`config.mk`:
```
export PLATFORM = asap7
export DESIGN_NAME = sbu_verdict_filter_flat
export DESIGN_NICKNAME = d
export VERILOG_FILES = /design/src/rtl/sbu_verdict_filter_if.sv /design/src/rtl/sbu_verdict_filter.sv /design/src/flat_wrapper.sv
export SDC_FILE = /design/constraint.sdc
export NUM_CORES = 1
export LEC_CHECK = 0
export ABC_AREA = 1
export BUFFER_PORTS_ARGS = -buffer_cell BUFx2_ASAP7_75t_R
export CORE_ASPECT_RATIO = 1.5
export CORE_UTILIZATION = 39
export CORNER = WC
export CTS_CLUSTER_DIAMETER = 25
export DETAILED_ROUTE_END_ITERATION = 16
export PLACE_DENSITY_LB_ADDON = 0.12
export SKIP_CTS_REPAIR_TIMING = 1
export SYNTH_ARGS = -nofsm -noshare
export SYNTH_HDL_FRONTEND = slang
export SYNTH_SLANG_ARGS = --single-unit
```
`constraint.sdc`:
```
# times in ps, capacitances in fF
create_clock -name ap_clk -period 970 [get_ports ap_clk]
set_input_delay 145.5 -clock ap_clk [delete_from_list [all_inputs] [get_ports ap_clk]]
set_output_delay 145.5 -clock ap_clk [all_outputs]
set_load 1 [all_outputs]
```
`src/rtl/sbu_verdict_filter_if.sv`:
```
// AXI4-Stream bundle used on both sides of the verdict filter.
interface sbu_verdict_filter_if #(
  parameter int DATA_W = 256,
  parameter int USER_W = 12,
  parameter int ID_W   = 3
);
  logic                tvalid;
  logic                tready;
  logic [DATA_W-1:0]   tdata;
  logic [DATA_W/8-1:0] tkeep;
  logic                tlast;
  logic [USER_W-1:0]   tuser;
  logic [ID_W-1:0]     tid;

  modport master (output tvalid, tdata, tkeep, tlast, tuser, tid, input tready);
  modport slave  (input tvalid, tdata, tkeep, tlast, tuser, tid, output tready);
endinterface

```
`src/rtl/sbu_verdict_filter.sv`:
```
// Forwards or discards whole AXI4-Stream packets using the verdict stamped on
// each packet's first beat, with pass/drop packet counters for host readout.
module sbu_verdict_filter #(
  parameter int DATA_W   = 256,
  parameter int USER_W   = 12,
  parameter int ID_W     = 3,
  parameter int CNT_W    = 32,
  parameter bit PASS_VAL = 1'b1
) (
  input  logic                 ap_clk,
  input  logic                 ap_rst_n,
  sbu_verdict_filter_if.slave  s_axis,
  sbu_verdict_filter_if.master m_axis,
  input  logic                 bypass,
  input  logic                 cnt_clear,
  output logic [CNT_W-1:0]     pass_cnt,
  output logic [CNT_W-1:0]     drop_cnt
);

  typedef enum logic [1:0] {IDLE, PASS, DROP} state_e;

  state_e                state_q, state_d;
  logic                  mValid_q, mValid_d;
  logic [DATA_W-1:0]     mData_q, mData_d;
  logic [DATA_W/8-1:0]   mKeep_q, mKeep_d;
  logic                  mLast_q, mLast_d;
  logic [USER_W-1:0]     mUser_q, mUser_d;
  logic [ID_W-1:0]       mId_q, mId_d;
  logic [CNT_W-1:0]      passCnt_q, passCnt_d;
  logic [CNT_W-1:0]      dropCnt_q, dropCnt_d;
  logic                  sReady;
  logic                  accept;
  logic                  fwdFirst;
  logic                  loadBeat;

  // Ready is forced low while reset is held; a packet being discarded never
  // waits on the output stage.
  always_comb begin
    sReady   = ap_rst_n && ((state_q == DROP) || !mValid_q || m_axis.tready);
    accept   = s_axis.tvalid && sReady;
    fwdFirst = (s_axis.tuser[0] == PASS_VAL) || bypass;
    loadBeat = accept && ((state_q == PASS) || ((state_q == IDLE) && fwdFirst));

    state_d   = state_q;
    mValid_d  = mValid_q;
    mData_d   = mData_q;
    mKeep_d   = mKeep_q;
    mLast_d   = mLast_q;
    mUser_d   = mUser_q;
    mId_d     = mId_q;
    passCnt_d = passCnt_q;
    dropCnt_d = dropCnt_q;

    if (loadBeat) begin
      mValid_d = 1'b1;
      mData_d  = s_axis.tdata;
      mKeep_d  = s_axis.tkeep;
      mLast_d  = s_axis.tlast;
      mUser_d  = s_axis.tuser;
      mId_d    = s_axis.tid;
    end else if (m_axis.tready) begin
      mValid_d = 1'b0;
    end

    case (state_q)
      IDLE: begin
        if (accept) begin
          if (fwdFirst) passCnt_d = passCnt_q + CNT_W'(1);
          else          dropCnt_d = dropCnt_q + CNT_W'(1);
          if (!s_axis.tlast) state_d = fwdFirst ? PASS : DROP;
        end
      end
      PASS, DROP: begin
        if (accept && s_axis.tlast) state_d = IDLE;
      end
      default: state_d = IDLE;
    endcase

    // A clear wins over an increment landing in the same cycle.
    if (cnt_clear) begin
      passCnt_d = '0;
      dropCnt_d = '0;
    end
  end

  always_ff @(posedge ap_clk or negedge ap_rst_n) begin
    if (!ap_rst_n) begin
      state_q   <= IDLE;
      mValid_q  <= 1'b0;
      mData_q   <= '0;
      mKeep_q   <= '0;
      mLast_q   <= 1'b0;
      mUser_q   <= '0;
      mId_q     <= '0;
      passCnt_q <= '0;
      dropCnt_q <= '0;
    end else begin
      state_q   <= state_d;
      mValid_q  <= mValid_d;
      mData_q   <= mData_d;
      mKeep_q   <= mKeep_d;
      mLast_q   <= mLast_d;
      mUser_q   <= mUser_d;
      mId_q     <= mId_d;
      passCnt_q <= passCnt_d;
      dropCnt_q <= dropCnt_d;
    end
  end

  assign s_axis.tready = sReady;
  assign m_axis.tvalid = mValid_q;
  assign m_axis.tdata  = mData_q;
  assign m_axis.tkeep  = mKeep_q;
  assign m_axis.tlast  = mLast_q;
  assign m_axis.tuser  = mUser_q;
  assign m_axis.tid    = mId_q;
  assign pass_cnt      = passCnt_q;
  assign drop_cnt      = dropCnt_q;

endmodule

```
`src/flat_wrapper.sv`:
```
// flat-port wrapper written by rule: the top's interface ports become plain ports
module sbu_verdict_filter_flat 
#(
  parameter int DATA_W   = 256,
  parameter int USER_W   = 12,
  parameter int ID_W     = 3,
  parameter int CNT_W    = 32,
  parameter bit PASS_VAL = 1'b1
)
  (ap_clk, ap_rst_n, bypass, cnt_clear, pass_cnt, drop_cnt, s_axis_tvalid, s_axis_tdata, s_axis_tkeep, s_axis_tlast, s_axis_tuser, s_axis_tid, s_axis_tready, m_axis_tvalid, m_axis_tdata, m_axis_tkeep, m_axis_tlast, m_axis_tuser, m_axis_tid, m_axis_tready);
  sbu_verdict_filter_if #(.DATA_W(DATA_W), .USER_W(USER_W), .ID_W(ID_W)) s_axis_i ();
  sbu_verdict_filter_if #(.DATA_W(DATA_W), .USER_W(USER_W), .ID_W(ID_W)) m_axis_i ();
  input  logic ap_clk;
  input  logic ap_rst_n;
  input  logic bypass;
  input  logic cnt_clear;
  output logic [CNT_W-1:0] pass_cnt;
  output logic [CNT_W-1:0] drop_cnt;
  input wire logic [$bits(s_axis_i.tvalid)-1:0] s_axis_tvalid;
  input wire logic [$bits(s_axis_i.tdata)-1:0] s_axis_tdata;
  input wire logic [$bits(s_axis_i.tkeep)-1:0] s_axis_tkeep;
  input wire logic [$bits(s_axis_i.tlast)-1:0] s_axis_tlast;
  input wire logic [$bits(s_axis_i.tuser)-1:0] s_axis_tuser;
  input wire logic [$bits(s_axis_i.tid)-1:0] s_axis_tid;
  output wire logic [$bits(s_axis_i.tready)-1:0] s_axis_tready;
  output wire logic [$bits(m_axis_i.tvalid)-1:0] m_axis_tvalid;
  output wire logic [$bits(m_axis_i.tdata)-1:0] m_axis_tdata;
  output wire logic [$bits(m_axis_i.tkeep)-1:0] m_axis_tkeep;
  output wire logic [$bits(m_axis_i.tlast)-1:0] m_axis_tlast;
  output wire logic [$bits(m_axis_i.tuser)-1:0] m_axis_tuser;
  output wire logic [$bits(m_axis_i.tid)-1:0] m_axis_tid;
  input wire logic [$bits(m_axis_i.tready)-1:0] m_axis_tready;
  assign s_axis_i.tvalid = s_axis_tvalid;
  assign s_axis_i.tdata = s_axis_tdata;
  assign s_axis_i.tkeep = s_axis_tkeep;
  assign s_axis_i.tlast = s_axis_tlast;
  assign s_axis_i.tuser = s_axis_tuser;
  assign s_axis_i.tid = s_axis_tid;
  assign s_axis_tready = s_axis_i.tready;
  assign m_axis_tvalid = m_axis_i.tvalid;
  assign m_axis_tdata = m_axis_i.tdata;
  assign m_axis_tkeep = m_axis_i.tkeep;
  assign m_axis_tlast = m_axis_i.tlast;
  assign m_axis_tuser = m_axis_i.tuser;
  assign m_axis_tid = m_axis_i.tid;
  assign m_axis_i.tready = m_axis_tready;
  sbu_verdict_filter #(.DATA_W(DATA_W), .USER_W(USER_W), .ID_W(ID_W), .CNT_W(CNT_W), .PASS_VAL(PASS_VAL)) u_core (.ap_clk(ap_clk), .ap_rst_n(ap_rst_n), .s_axis(s_axis_i), .m_axis(m_axis_i), .bypass(bypass), .cnt_clear(cnt_clear), .pass_cnt(pass_cnt), .drop_cnt(drop_cnt));
endmodule
```
# ---- Yosys cells after proc, flatten, opt, wreduce, memory -nomap -nowiden
# Cells that the tools add are included.
dict set report classes {
  eq_ne 6
  addsub 2
  reduce_logical 19
  muxes 15
}
# op count
set ops {}
lappend ops {{32-bit two-way mux} 8}
lappend ops {{32-bit by 1-bit adder with 32-bit output, second input constant} 2}
lappend ops {{3-bit AND reduction} 3}
lappend ops {{2-bit two-way mux} 4}
lappend ops {{2-bit nonzero test} 4}
lappend ops {{1-bit logical AND} 5}
lappend ops {{1-bit logical OR} 4}
lappend ops {{2-bit by 1-bit inequality test with 1-bit output, second input constant} 2}
lappend ops {{2-bit inequality test, second input constant} 2}
lappend ops {{2-bit case mux with 2 select lines} 1}
lappend ops {{2-bit by 1-bit == test with 1-bit output, second input constant} 1}
lappend ops {{2-bit == test, second input constant} 1}
lappend ops {{2-bit logical NOT} 1}
lappend ops {{1-bit two-way mux} 2}
lappend ops {{2-bit OR reduction} 1}
lappend ops {{1-bit logical NOT} 1}
dict set report totals {
  register_bits 371
  wordCells 51
  out_inout_bits 370
}

# ---- Depth between registers and ports, before layout
# Gate-level depths: netlist of run 1.
dict set report depth {
  depth_word 8
  ltp_mapped 10
  mapped_depth_nobuf 8
}

# ---- Worst setup path after synthesis of run 1
# Ideal clock, no wire load.
dict set report synth_timing {
  kind {input to register}
  startpoint {in m_axis_tready}
  endpoint {reg u_core.mData_q[234] (netlist: u_core.m_axis.tdata[234])}
  setup_time_ps 34.5
  stages 9
  slack_ps 499.4
  n_path_buf 4
  arrival_time_ps 436.1
  cell_sequence {NOR2x1 > AOI21x1 > NAND2x2 > AOI211x1 > BUFx6f > BUFx12f > BUFx12f > BUFx12f > AO21x1}
}
dict set report synth_via {
  elab_chain_cells 4
}
# element line
set synth_lines {}
lappend synth_lines {{start: declaration} flat_wrapper.sv:32} ;# input wire logic [$bits(m_axis_i.tready)-1:0] m_axis_tready;
lappend synth_lines {{1-bit logical OR} sbu_verdict_filter.sv:39} ;# sReady = ap_rst_n && ((state_q == DROP) || !mValid_q || m_axis.tready);
lappend synth_lines {{1-bit logical AND} sbu_verdict_filter.sv:39}
lappend synth_lines {{via s_axis_tready} flat_wrapper.sv:25} ;# output wire logic [$bits(s_axis_i.tready)-1:0] s_axis_tready;
lappend synth_lines {{1-bit logical AND} sbu_verdict_filter.sv:40} ;# accept = s_axis.tvalid && sReady;
lappend synth_lines {{1-bit logical AND} sbu_verdict_filter.sv:42} ;# loadBeat = accept && ((state_q == PASS) || ((state_q == IDLE) && fwdFirst));
lappend synth_lines {{end signal: assignment} sbu_verdict_filter.sv:100} ;# mData_q <= mData_d;
lappend synth_lines {{end: declaration} sbu_verdict_filter.sv:24} ;# logic [DATA_W-1:0] mData_q, mData_d;
# The timed path passes the listed nets, and every way through them passes these cells.
# A chain may end at the register's enable or synchronous reset.

# ---- Worst setup path in the final report of run 1
dict set report layout_timing {
  startpoint {reg u_core.state_q[1]}
  endpoint {reg u_core.mData_q[129] (netlist: u_core.m_axis.tdata[129])}
}
dict set report layout_via {
  elab_chain_cells 6
}
# element line
set layout_lines {}
lappend layout_lines {{start: declaration} sbu_verdict_filter.sv:22} ;# state_e state_q, state_d;
lappend layout_lines {{start signal: assignment} sbu_verdict_filter.sv:98} ;# state_q <= state_d;
lappend layout_lines {{2-bit == test} sbu_verdict_filter.sv:39}
lappend layout_lines {{1-bit logical OR (2 in a row)} sbu_verdict_filter.sv:39}
lappend layout_lines {{1-bit logical AND} sbu_verdict_filter.sv:39}
lappend layout_lines {{1-bit logical AND} sbu_verdict_filter.sv:40}
lappend layout_lines {{1-bit logical AND (*)} sbu_verdict_filter.sv:42}
# Every way passes the cells marked *; elsewhere a longest branch is shown, timed or not.

==> results.sh, run 1 <==
export IMPL_boundaryPins=680
export IMPL_clockBufferDepth=3
export IMPL_yosys_warnings=1
export IMPL_cts_tree="built"
export IMPL_hold_viol_final=0
export IMPL_nets=3243
export IMPL_async_flop_share_pct=100
export IMPL_yosys_most_used_dff="DFFASRHQNx1"
export IMPL_cts_sinks=371
export IMPL_dieHeight_um=34.0
export IMPL_cp_start_kind="flop"
export IMPL_clkPwrFrac_pct=19.2
export IMPL_portBuffers=679
export IMPL_critical_path_class="flop to flop"
export IMPL_drt_m2_wl_um=2380
export IMPL_outcome="completed"
export IMPL_syn_area_um2=266
export IMPL_dieWidth_um=23.3
export IMPL_dr_max_layer_used="M5"
export IMPL_gr_total_overflow=0
export IMPL_finalWeightedCongestion=0.574
export IMPL_avgViaCountPerCell=6.15
export IMPL_clk_pin_slew_ps=25
export IMPL_grt_max_degree=100
export IMPL_syn2layout_area_growth_pct=27.5
export IMPL_endpoint_kind="flop"
export IMPL_required_ps=1084
export IMPL_min_path_type="primary input to async pin"
export IMPL_internal_power_w=0.000853
export IMPL_core_um2=678
export IMPL_die_area_um2=793
export IMPL_switchingPower_w=0.000430
export IMPL_drtAntennaViolNets=0
export IMPL_hpwlAfterDp_um=5760
export IMPL_synth_most_common_cell="NOR2x1"
export IMPL_worstMarginPinSlew_ps=283
export IMPL_dr_pass1_iters=4
export IMPL_m3_length_um=3140
export IMPL_grtUsageTotal_pct=10.6
export IMPL_fin_ws_ps=312
export IMPL_place_ws_ps=249
export IMPL_synth_distinct_cells=27
export IMPL_timing_rr_start="u_core.state_q[1]"
export IMPL_p_sw_share_pct=33.4
export IMPL_postSynthCellCount=1921
export IMPL_grt_setup_unrepaired="no"
export IMPL_powerDensity_nw_per_um2=3790
export IMPL_clk_latency_ps=133
export IMPL_syn_area_per_cell_um2=0.138
export IMPL_tns_ps=0
export IMPL_wl_m4_um=1190
export IMPL_fin_skew_ps=14.3
export IMPL_grt_pass1_vias=18300
export IMPL_power_total_w=0.00129
export IMPL_crit_fanout=99
export IMPL_setup_viol=0
export IMPL_period_minus_slack_ps=658
export IMPL_wl_per_cell_um=2.28
export IMPL_p_leak_nw=3080
export IMPL_grt_pass1_wl_um=10700
export IMPL_antennaDiodeCount=0
export IMPL_cts_htree_levels=1
export IMPL_drive_gt1_share_pct=26.5
export IMPL_drv_slew=0
export IMPL_yosysTopAreaCellShare_pct=52.9
export IMPL_synth_commonest_cells="NOR2x1 (460), INVx1 (401), DFFASRHQNx1 (371)"
export IMPL_cap_violations=0
export IMPL_fillers=3750
export IMPL_wl_um=7250
export IMPL_ys_ff_latch=371
export IMPL_rows=118
export IMPL_cp_startpoint="u_core.state_q[1]"
export IMPL_slew_limit_headroom_pct=11.6
export IMPL_reg2reg_depth=9
export IMPL_clockRootBuffer="BUFx8"
export IMPL_cp_arrival_ps=772
export IMPL_irDropWorstVdd_mv=2.26
export IMPL_initial_core_util_pct=39.2
export IMPL_vias=19500
export IMPL_comb_power_share_pct=37.2
export IMPL_drc=0
export IMPL_fmax_ghz=1.52
export IMPL_synth_top_area_cell="DFFASRHQNx1"
export IMPL_pwr_share_seq_pct=43.7
export IMPL_drt_initial_drc_count=391
export IMPL_ys_seq_area_share_pct=52.9
export IMPL_synth_area_top_cells="DFFASRHQNx1 (53%), NOR2x1 (15%), AO21x1 (10%)"
export IMPL_cts_made_buffers=21
export IMPL_finalCritPeriodShare_pct=67.9
## layout make-up
class | count | area [um^2] | share of cell area, %
Clock buffer | 30 | 7.45 | 2.20
Clock inverter | 3 | 0.510 | 0.151
Inverter | 403 | 17.7 | 5.22
Multi-Input combinational cell | 1067 | 97.9 | 28.9
Sequential cell | 371 | 141 | 41.5
Tap cell | 236 | 6.88 | 2.03
Tie cell | 371 | 16.2 | 4.79
Timing Repair Buffer | 698 | 51.7 | 15.2
## power by group through the flow
stage                     Clock [W]  Combinational (W)  Sequential, W
final                      0.000247           0.000478       0.000561
after global routing       0.000262           0.000507       0.000569
after CTS                  0.000252           0.000482       0.000562
after detailed placement          0           0.000480       0.000567
after global placement            0           0.000475       0.000567
after floorplan                   0           0.000299       0.000556
## cells in the final DEF (no fill, tap or decap), types with 4 or more instances in the layout
| master | Yosys | routed |
|---|---|---|
| AND2x2 | 33 | 33 |
| AND3x1 | 21 | 21 |
| AOI21x1 | 8 | 8 |
| BUFx2 | 6 | 688 |
| DFFASRHQNx1 | 371 | 371 |
| BUFx6f | 33 | 6 |
| BUFx8 | 0 | 5 |
| XOR2x2 | 4 | 4 |
| AO21x1 | 317 | 317 |
| NOR3x1 | 26 | 26 |
| OAI21x1 | 46 | 46 |
| INVx1 | 401 | 400 |
| TIEHIx1 | 1 | 371 |
| BUFx16f | 0 | 18 |
| NAND2x1 | 137 | 137 |
| BUFx5 | 0 | 5 |
| NOR2x1 | 460 | 460 |
| NAND3x1 | 4 | 4 |
## through the flow
| step | utilization [%] | instance area, um^2 | instances | hold WS, ps |
|---|---|---|---|---|
| after detailed placement | 48.8 | 331 | 3146 | 94.5 |
| after floorplan | - | 282 | 2291 | 87.6 |
| after global placement | 48.8 | 331 | 3146 | 91.7 |
| after CTS | 50.0 | 339 | 3179 | 12.5 |
| final | 50.0 | 339 | 3179 | 18.6 |
| after global routing | 50.0 | 339 | 3179 | 8.71 |
## flip-flops by register name, indices dropped and copies added (netlist names)
signal,cells
u_core.m_axis.tuser,12
u_core.pass_cnt,32
u_core.m_axis.tdata,256
u_core.state_q,2
u_core.drop_cnt,32
u_core.m_axis.tvalid,1
u_core.m_axis.tid,3
u_core.m_axis.tlast,1
u_core.m_axis.tkeep,32
## critical path: stages, from the launching register on
cell and delay (ps):
DFFASRHQNx1 104, INVx2 28, NAND2x1 24, AOI21x1 58, NAND2x2 33, AOI211x1 39, BUFx6f 68, BUFx6f 114
NOR2x1 49, AO21x1 44
## logic make-up after synthesis
kind of cell              share of synthesized area [%]
xor gates and xnor gates                          0.241
other                                            0.0164
AOI/OAI and AO/OA                                  13.0
DFF                                                52.9
buffers and inverters                              10.3
and+or+nand+nor                                    23.6
## per-layer routing
layer | GRT usage, % | vias to the layer above
M1 | - | 7371
M2 | 23.0 | 10400
M3 | 19.7 | 1414
M4 | 5.73 | 367
M5 | 4.53 | 0
M6 | 0 | 0
M7 | 0 | -
## path summary, 6_finish.rpt
kind | to | slack [ps]
max | u_core.m_axis.tdata[129] | 312
min | u_core.m_axis.tdata[155] | 19
min in group ap_clk | u_core.m_axis.tkeep[15] | 41
max reg2reg | u_core.m_axis.tdata[129] | 312
max in group asynchronous | u_core.m_axis.tdata[40] | 610
min reg2reg | u_core.drop_cnt[1] | 93
No activity file was read; power rests on OpenSTA's default activity.
==> run 2: changes to the inputs <==
- clock period: 970 -> 570 ps (I/O delays scaled with it)
==> run 2 against run 1 <==
Final cell count increased by 11%. Non-clock buffer count grew 330. Flip-flop and latch count is the same. Maximum frequency is 25% higher. Clock power grew 72%. Core utilization rose by 3.6 points.
==> results.sh, run 2 (synthesis results as in run 1) <==
export IMPL_dr_pass1_iters=4
export IMPL_reg2reg_depth=9
export IMPL_grt_setup_unrepaired="no"
export IMPL_wl_per_cell_um=2.14
export IMPL_hpwlAfterDp_um=5890
export IMPL_p_leak_nw=3420
export IMPL_cp_arrival_ps=643
export IMPL_wl_um=7530
export IMPL_crit_fanout=48
export IMPL_antennaDiodeCount=0
export IMPL_fin_ws_ps=41.4
export IMPL_dieWidth_um=23.3
export IMPL_clkPwrFrac_pct=19.1
export IMPL_place_ws_ps=52.4
export IMPL_p_sw_share_pct=33.6
export IMPL_irDropWorstVdd_mv=4.02
export IMPL_slew_limit_headroom_pct=8.53
export IMPL_rows=118
export IMPL_grt_max_degree=80
export IMPL_hold_viol_final=0
export IMPL_cts_tree="built"
export IMPL_grt_pass1_vias=18400
export IMPL_switchingPower_w=0.000751
export IMPL_pwr_share_seq_pct=42.9
export IMPL_drive_gt1_share_pct=34.0
export IMPL_regArea_um2=141
export IMPL_dieHeight_um=34.0
export IMPL_core_um2=678
export IMPL_fmax_ghz=1.89
export IMPL_cts_sinks=371
export IMPL_r2r_setup_slack_ps=41
export IMPL_syn2layout_area_growth_pct=36.8
export IMPL_fillers=3737
export IMPL_drtAntennaViolNets=0
export IMPL_finalWeightedCongestion=0.572
export IMPL_drc=0
export IMPL_cap_violations=0
export IMPL_outcome="completed"
export IMPL_holdCritStartpoint="s_axis_tdata[160]"
export IMPL_die_area_um2=793
export IMPL_largest_register_ffs=256
export IMPL_critical_path_class="flop to flop"
export IMPL_finalCritPeriodShare_pct=92.7
export IMPL_dp_cells=3160
export IMPL_boundaryPins=680
export IMPL_drv_slew=0
export IMPL_drt_initial_drc_count=488
export IMPL_endpoint_kind="flop"
export IMPL_powerDensity_nw_per_um2=6130
export IMPL_comb_power_share_pct=38.0
export IMPL_critical_path_max_stage_delay_ps=104
export IMPL_cp_startpoint="u_core.state_q[1]"
export IMPL_nets=3573
export IMPL_final_common_cell="BUFx2"
export IMPL_grt_pass1_wl_um=10700
export IMPL_internal_power_w=0.00148
export IMPL_critical_path_cell_chain="INVx2, NAND2x1, AOI21x1, NAND2x2, AOI211x1, BUFx6f, BUFx5, NOR2x1, AO21x1"
export IMPL_avgViaCountPerCell=6.04
export IMPL_clk_pin_slew_ps=24
export IMPL_cts_htree_levels=1
export IMPL_cp_start_kind="flop"
export IMPL_min_path_type="primary input to flop"
export IMPL_cp_slowest_cell="DFFASRHQNx1"
export IMPL_initial_core_util_pct=39.2
export IMPL_required_ps=684
export IMPL_endpoint="u_core.m_axis.tdata[87]"
export IMPL_portBuffers=679
export IMPL_finalNonFillerCells=3513
export IMPL_vias=21200
export IMPL_setup_viol=0
export IMPL_worstMarginPinSlew_ps=293
export IMPL_final_cell_mix="BUFx2 (1008), NOR2x1 (460), INVx1 (400), DFFASRHQNx1 (371), TIEHIx1 (371)"
export IMPL_gr_total_overflow=0
export IMPL_grtUsageTotal_pct=10.7
export IMPL_clockRootBuffer="BUFx8"
export IMPL_cts_made_buffers=21
export IMPL_multi_input_area_um2=97.9
export IMPL_hold_slack_ps=7.90
export IMPL_reg2reg_to="u_core.m_axis.tdata[87]"
export IMPL_period_minus_slack_ps=529
export IMPL_tns_ps=0
export IMPL_timing_rr_start="u_core.state_q[1]"
export IMPL_clockBufferDepth=3
export IMPL_clk_latency_ps=130
export IMPL_fin_skew_ps=12.7
## run 2: cell count changes in the layout (fill, tap and decap cells not counted), sizes merged
cell / before / now
BUF: 728 / 1058
INV: 405 / 409
## run 2: power groups by stage
| stage | Clock [W] | Sequential [W] | Combinational [W] |
|---|---|---|---|
| after CTS | 0.000434 | 0.000957 | 0.000820 |
| after global placement | 0 | 0.000964 | 0.000809 |
| after detailed placement | 0 | 0.000965 | 0.000817 |
| after global routing | 0.000452 | 0.000969 | 0.000897 |
| final | 0.000426 | 0.000956 | 0.000848 |
| after floorplan | 0 | 0.000945 | 0.000508 |
## run 2: layer usage
| layer | global-route usage (%) | wire length (um) | up-vias |
|---|---|---|---|
| M1 | - | - | 8035 |
| M3 | 20.1 | 3470 | 1527 |
| M5 | 4.16 | 376 | 0 |
| M4 | 5.74 | 1150 | 354 |
| M2 | 23.2 | 2530 | 11300 |
| M6 | 0 | 0 | 0 |
| M7 | 0 | 0 | - |
## run 2: metrics by stage
step                utilization (%)  cell area [um^2]  power, W
floorplan                         -               282   0.00145
global placement               49.0               332   0.00177
detailed placement             49.0               332   0.00178
CTS                            50.3               341   0.00221
global route                   53.7               364   0.00232
finish                         53.7               364   0.00223
## run 2: final cells by class
class | instances | share of cell area, %
Inverter | 403 | 4.86
Clock buffer | 30 | 2.05
Tap cell | 236 | 1.89
Sequential cell | 371 | 38.7
Tie cell | 371 | 4.46
Multi-Input combinational cell | 1067 | 26.9
Timing Repair Buffer | 1028 | 20.9
Clock inverter | 7 | 0.236
## run 2: how the worst min path moves through the flow
stage / endpoint / cells after the start / slack, ps
4_1_cts: u_core.m_axis.tdata[152] / 1 / -57
3_5_place_dp: u_core.m_axis.tdata[152] / 1 / 88
2_1_floorplan: u_core.drop_cnt[0] / 0 / 57
3_3_place_gp: u_core.m_axis.tdata[155] / 1 / 89
6_report: u_core.m_axis.tdata[160] / 3 / 8
5_1_grt: u_core.m_axis.tdata[43] / 3 / -3
## run 2: critical path: cells and delay by family, from the launching register on
family	cells	cell delay, ps
AO/OA/AOI/OAI	3	116
buffers and inverters	3	174
flip-flops	1	104
AND/OR/NAND/NOR	3	88
==> run 3: changes to the inputs <==
- CTS_BUF_LIST: not set -> BUFx16f_ASAP7_75t_R
==> run 3 against run 2 <==
Routed wire length decreased by 3.0%. Critical path depth is the same. Largest cell class unchanged. Clock power shrank 2%. Register-to-register slack improved by 5 ps. Global-route usage barely moved. Clock skew fell by 2.9 ps. Via count is 7.5% lower. Sequential power barely moved.
==> results.sh, run 3 (synthesis results as in run 1) <==
export IMPL_setup_viol=0
export IMPL_p_leak_nw=3120
export IMPL_outcome="completed"
export IMPL_nets=3260
export IMPL_period_minus_slack_ps=523
export IMPL_dr_pass1_iters=4
export IMPL_power_total_w=0.00219
export IMPL_rows=118
export IMPL_boundaryPins=680
export IMPL_fin_skew_ps=9.76
export IMPL_largest_register_ffs=256
export IMPL_clk_pin_slew_ps=23
export IMPL_powerDensity_nw_per_um2=6420
export IMPL_initial_core_util_pct=39.2
export IMPL_slew_limit_headroom_pct=11.4
export IMPL_cp_start_kind="flop"
export IMPL_finalCritPeriodShare_pct=91.8
export IMPL_finalNonFillerCells=3200
export IMPL_final_cell_mix="BUFx2 (691), NOR2x1 (460), INVx1 (404), DFFASRHQNx1 (371), TIEHIx1 (371)"
export IMPL_cp_arrival_ps=613
export IMPL_required_ps=659
export IMPL_wl_m4_um=1200
export IMPL_irDropWorstVdd_mv=3.81
export IMPL_hold_slack_ps=8.84
export IMPL_crit_fanout=48
export IMPL_drc=0
export IMPL_dieWidth_um=23.3
export IMPL_grt_setup_unrepaired="no"
export IMPL_antennaDiodeCount=0
export IMPL_portBuffers=679
export IMPL_m3_length_um=3190
export IMPL_finalWeightedCongestion=0.572
export IMPL_drtAntennaViolNets=0
export IMPL_tns_ps=0
export IMPL_core_um2=678
export IMPL_syn2layout_area_growth_pct=28.1
export IMPL_fmax_ghz=1.91
export IMPL_clockRootBuffer="BUFx16f"
export IMPL_avgViaCountPerCell=6.14
export IMPL_endpoint_kind="flop"
export IMPL_hpwlAfterDp_um=5890
export IMPL_postLayoutCellArea_um2=341
export IMPL_die_area_um2=793
export IMPL_wl_per_cell_um=2.28
export IMPL_cts_made_buffers=21
export IMPL_grt_pass1_wl_um=10700
export IMPL_cts_htree_levels=1
export IMPL_dp_cells=3160
export IMPL_dieHeight_um=34.0
export IMPL_grt_max_degree=80
export IMPL_worstMarginPinSlew_ps=283
export IMPL_cap_violations=0
export IMPL_critical_path_class="flop to flop"
export IMPL_multi_input_area_um2=97.9
export IMPL_drv_slew=0
export IMPL_clk_latency_ps=103
export IMPL_clockBufferDepth=3
export IMPL_cts_tree="built"
export IMPL_gr_total_overflow=0
export IMPL_drive_gt1_share_pct=26.9
export IMPL_drt_initial_drc_count=449
export IMPL_final_common_cell="BUFx2"
export IMPL_vias=19600
export IMPL_reg2reg_depth=9
export IMPL_regArea_um2=141
export IMPL_min_path_type="primary input to flop"
export IMPL_min_path_cells=2
export IMPL_hold_viol_final=0
export IMPL_grtUsageTotal_pct=10.7
export IMPL_place_area_um2=332
export IMPL_fillers=3795
export IMPL_grt_pass1_vias=18400
export IMPL_wl_um=7300
export IMPL_drt_m2_wl_um=2410
export IMPL_cts_sinks=371
[run 3: cell types whose count changed in the layout (fill, tap and decap cells not counted)]
cell,change
BUFx8,-8
BUFx16f,+3
INVx2,+5
BUFx2,-317
INVx1,+4
[run 3: stage by stage]
step,setup WS (ps),util [%]
6_report,46.6,50.3
3_3_place_gp,61.4,49.0
5_1_grt,19.3,50.3
3_5_place_dp,52.4,49.0
4_1_cts,46.3,50.2
2_1_floorplan,116,-
[run 3: path summary, 6_finish.rpt]
path,start,end,slack [ps]
hold reg to reg,u_core.drop_cnt[1],u_core.drop_cnt[1],91
hold / removal,s_axis_tdata[160],u_core.m_axis.tdata[160],9
setup / recovery,u_core.state_q[1],u_core.m_axis.tdata[87],47
max in group asynchronous,ap_rst_n,u_core.drop_cnt[19],235
min in group asynchronous,ap_rst_n,u_core.m_axis.tdata[222],22
setup reg to reg,u_core.state_q[1],u_core.m_axis.tdata[87],47
[run 3: power by group]
group	switching, W	total, W	leakage [nW]	internal, W
registers	0.000146	0.000956	825	0.000808
clock network	0.000211	0.000418	164	0.000206
logic	0.000382	0.000813	2130	0.000430
[run 3: final cells by class]
cell class | count | share of cell area [%]
inverter | 403 | 5.19
clock buffer | 21 | 1.98
multi-input combinational | 1067 | 28.8
sequential | 371 | 41.3
tie | 371 | 4.76
tap | 236 | 2.02
timing repair buffer | 715 | 15.6
clock inverter | 16 | 0.389
[run 3: worst max-delay path, stage by stage (launching register included)]
cell and delay, ps:
DFFASRHQNx1 104, INVx2 28, NAND2x1 24, AOI21x1 35, NAND2x2 25, AOI211x1 42
BUFx6f 59, BUFx5 90, NOR2x1 38, AO21x1 39
[run 3: metal layers]
layer / track usage [%] / up-vias / share of wire [%]
M5: 4.18 / 0 / 6.8
M1: - / 7409 / -
M6: 0 / 0 / 0
M3: 20.1 / 1380 / 44
M7: 0 / - / 0
M4: 5.74 / 380 / 16
M2: 23.2 / 10500 / 33
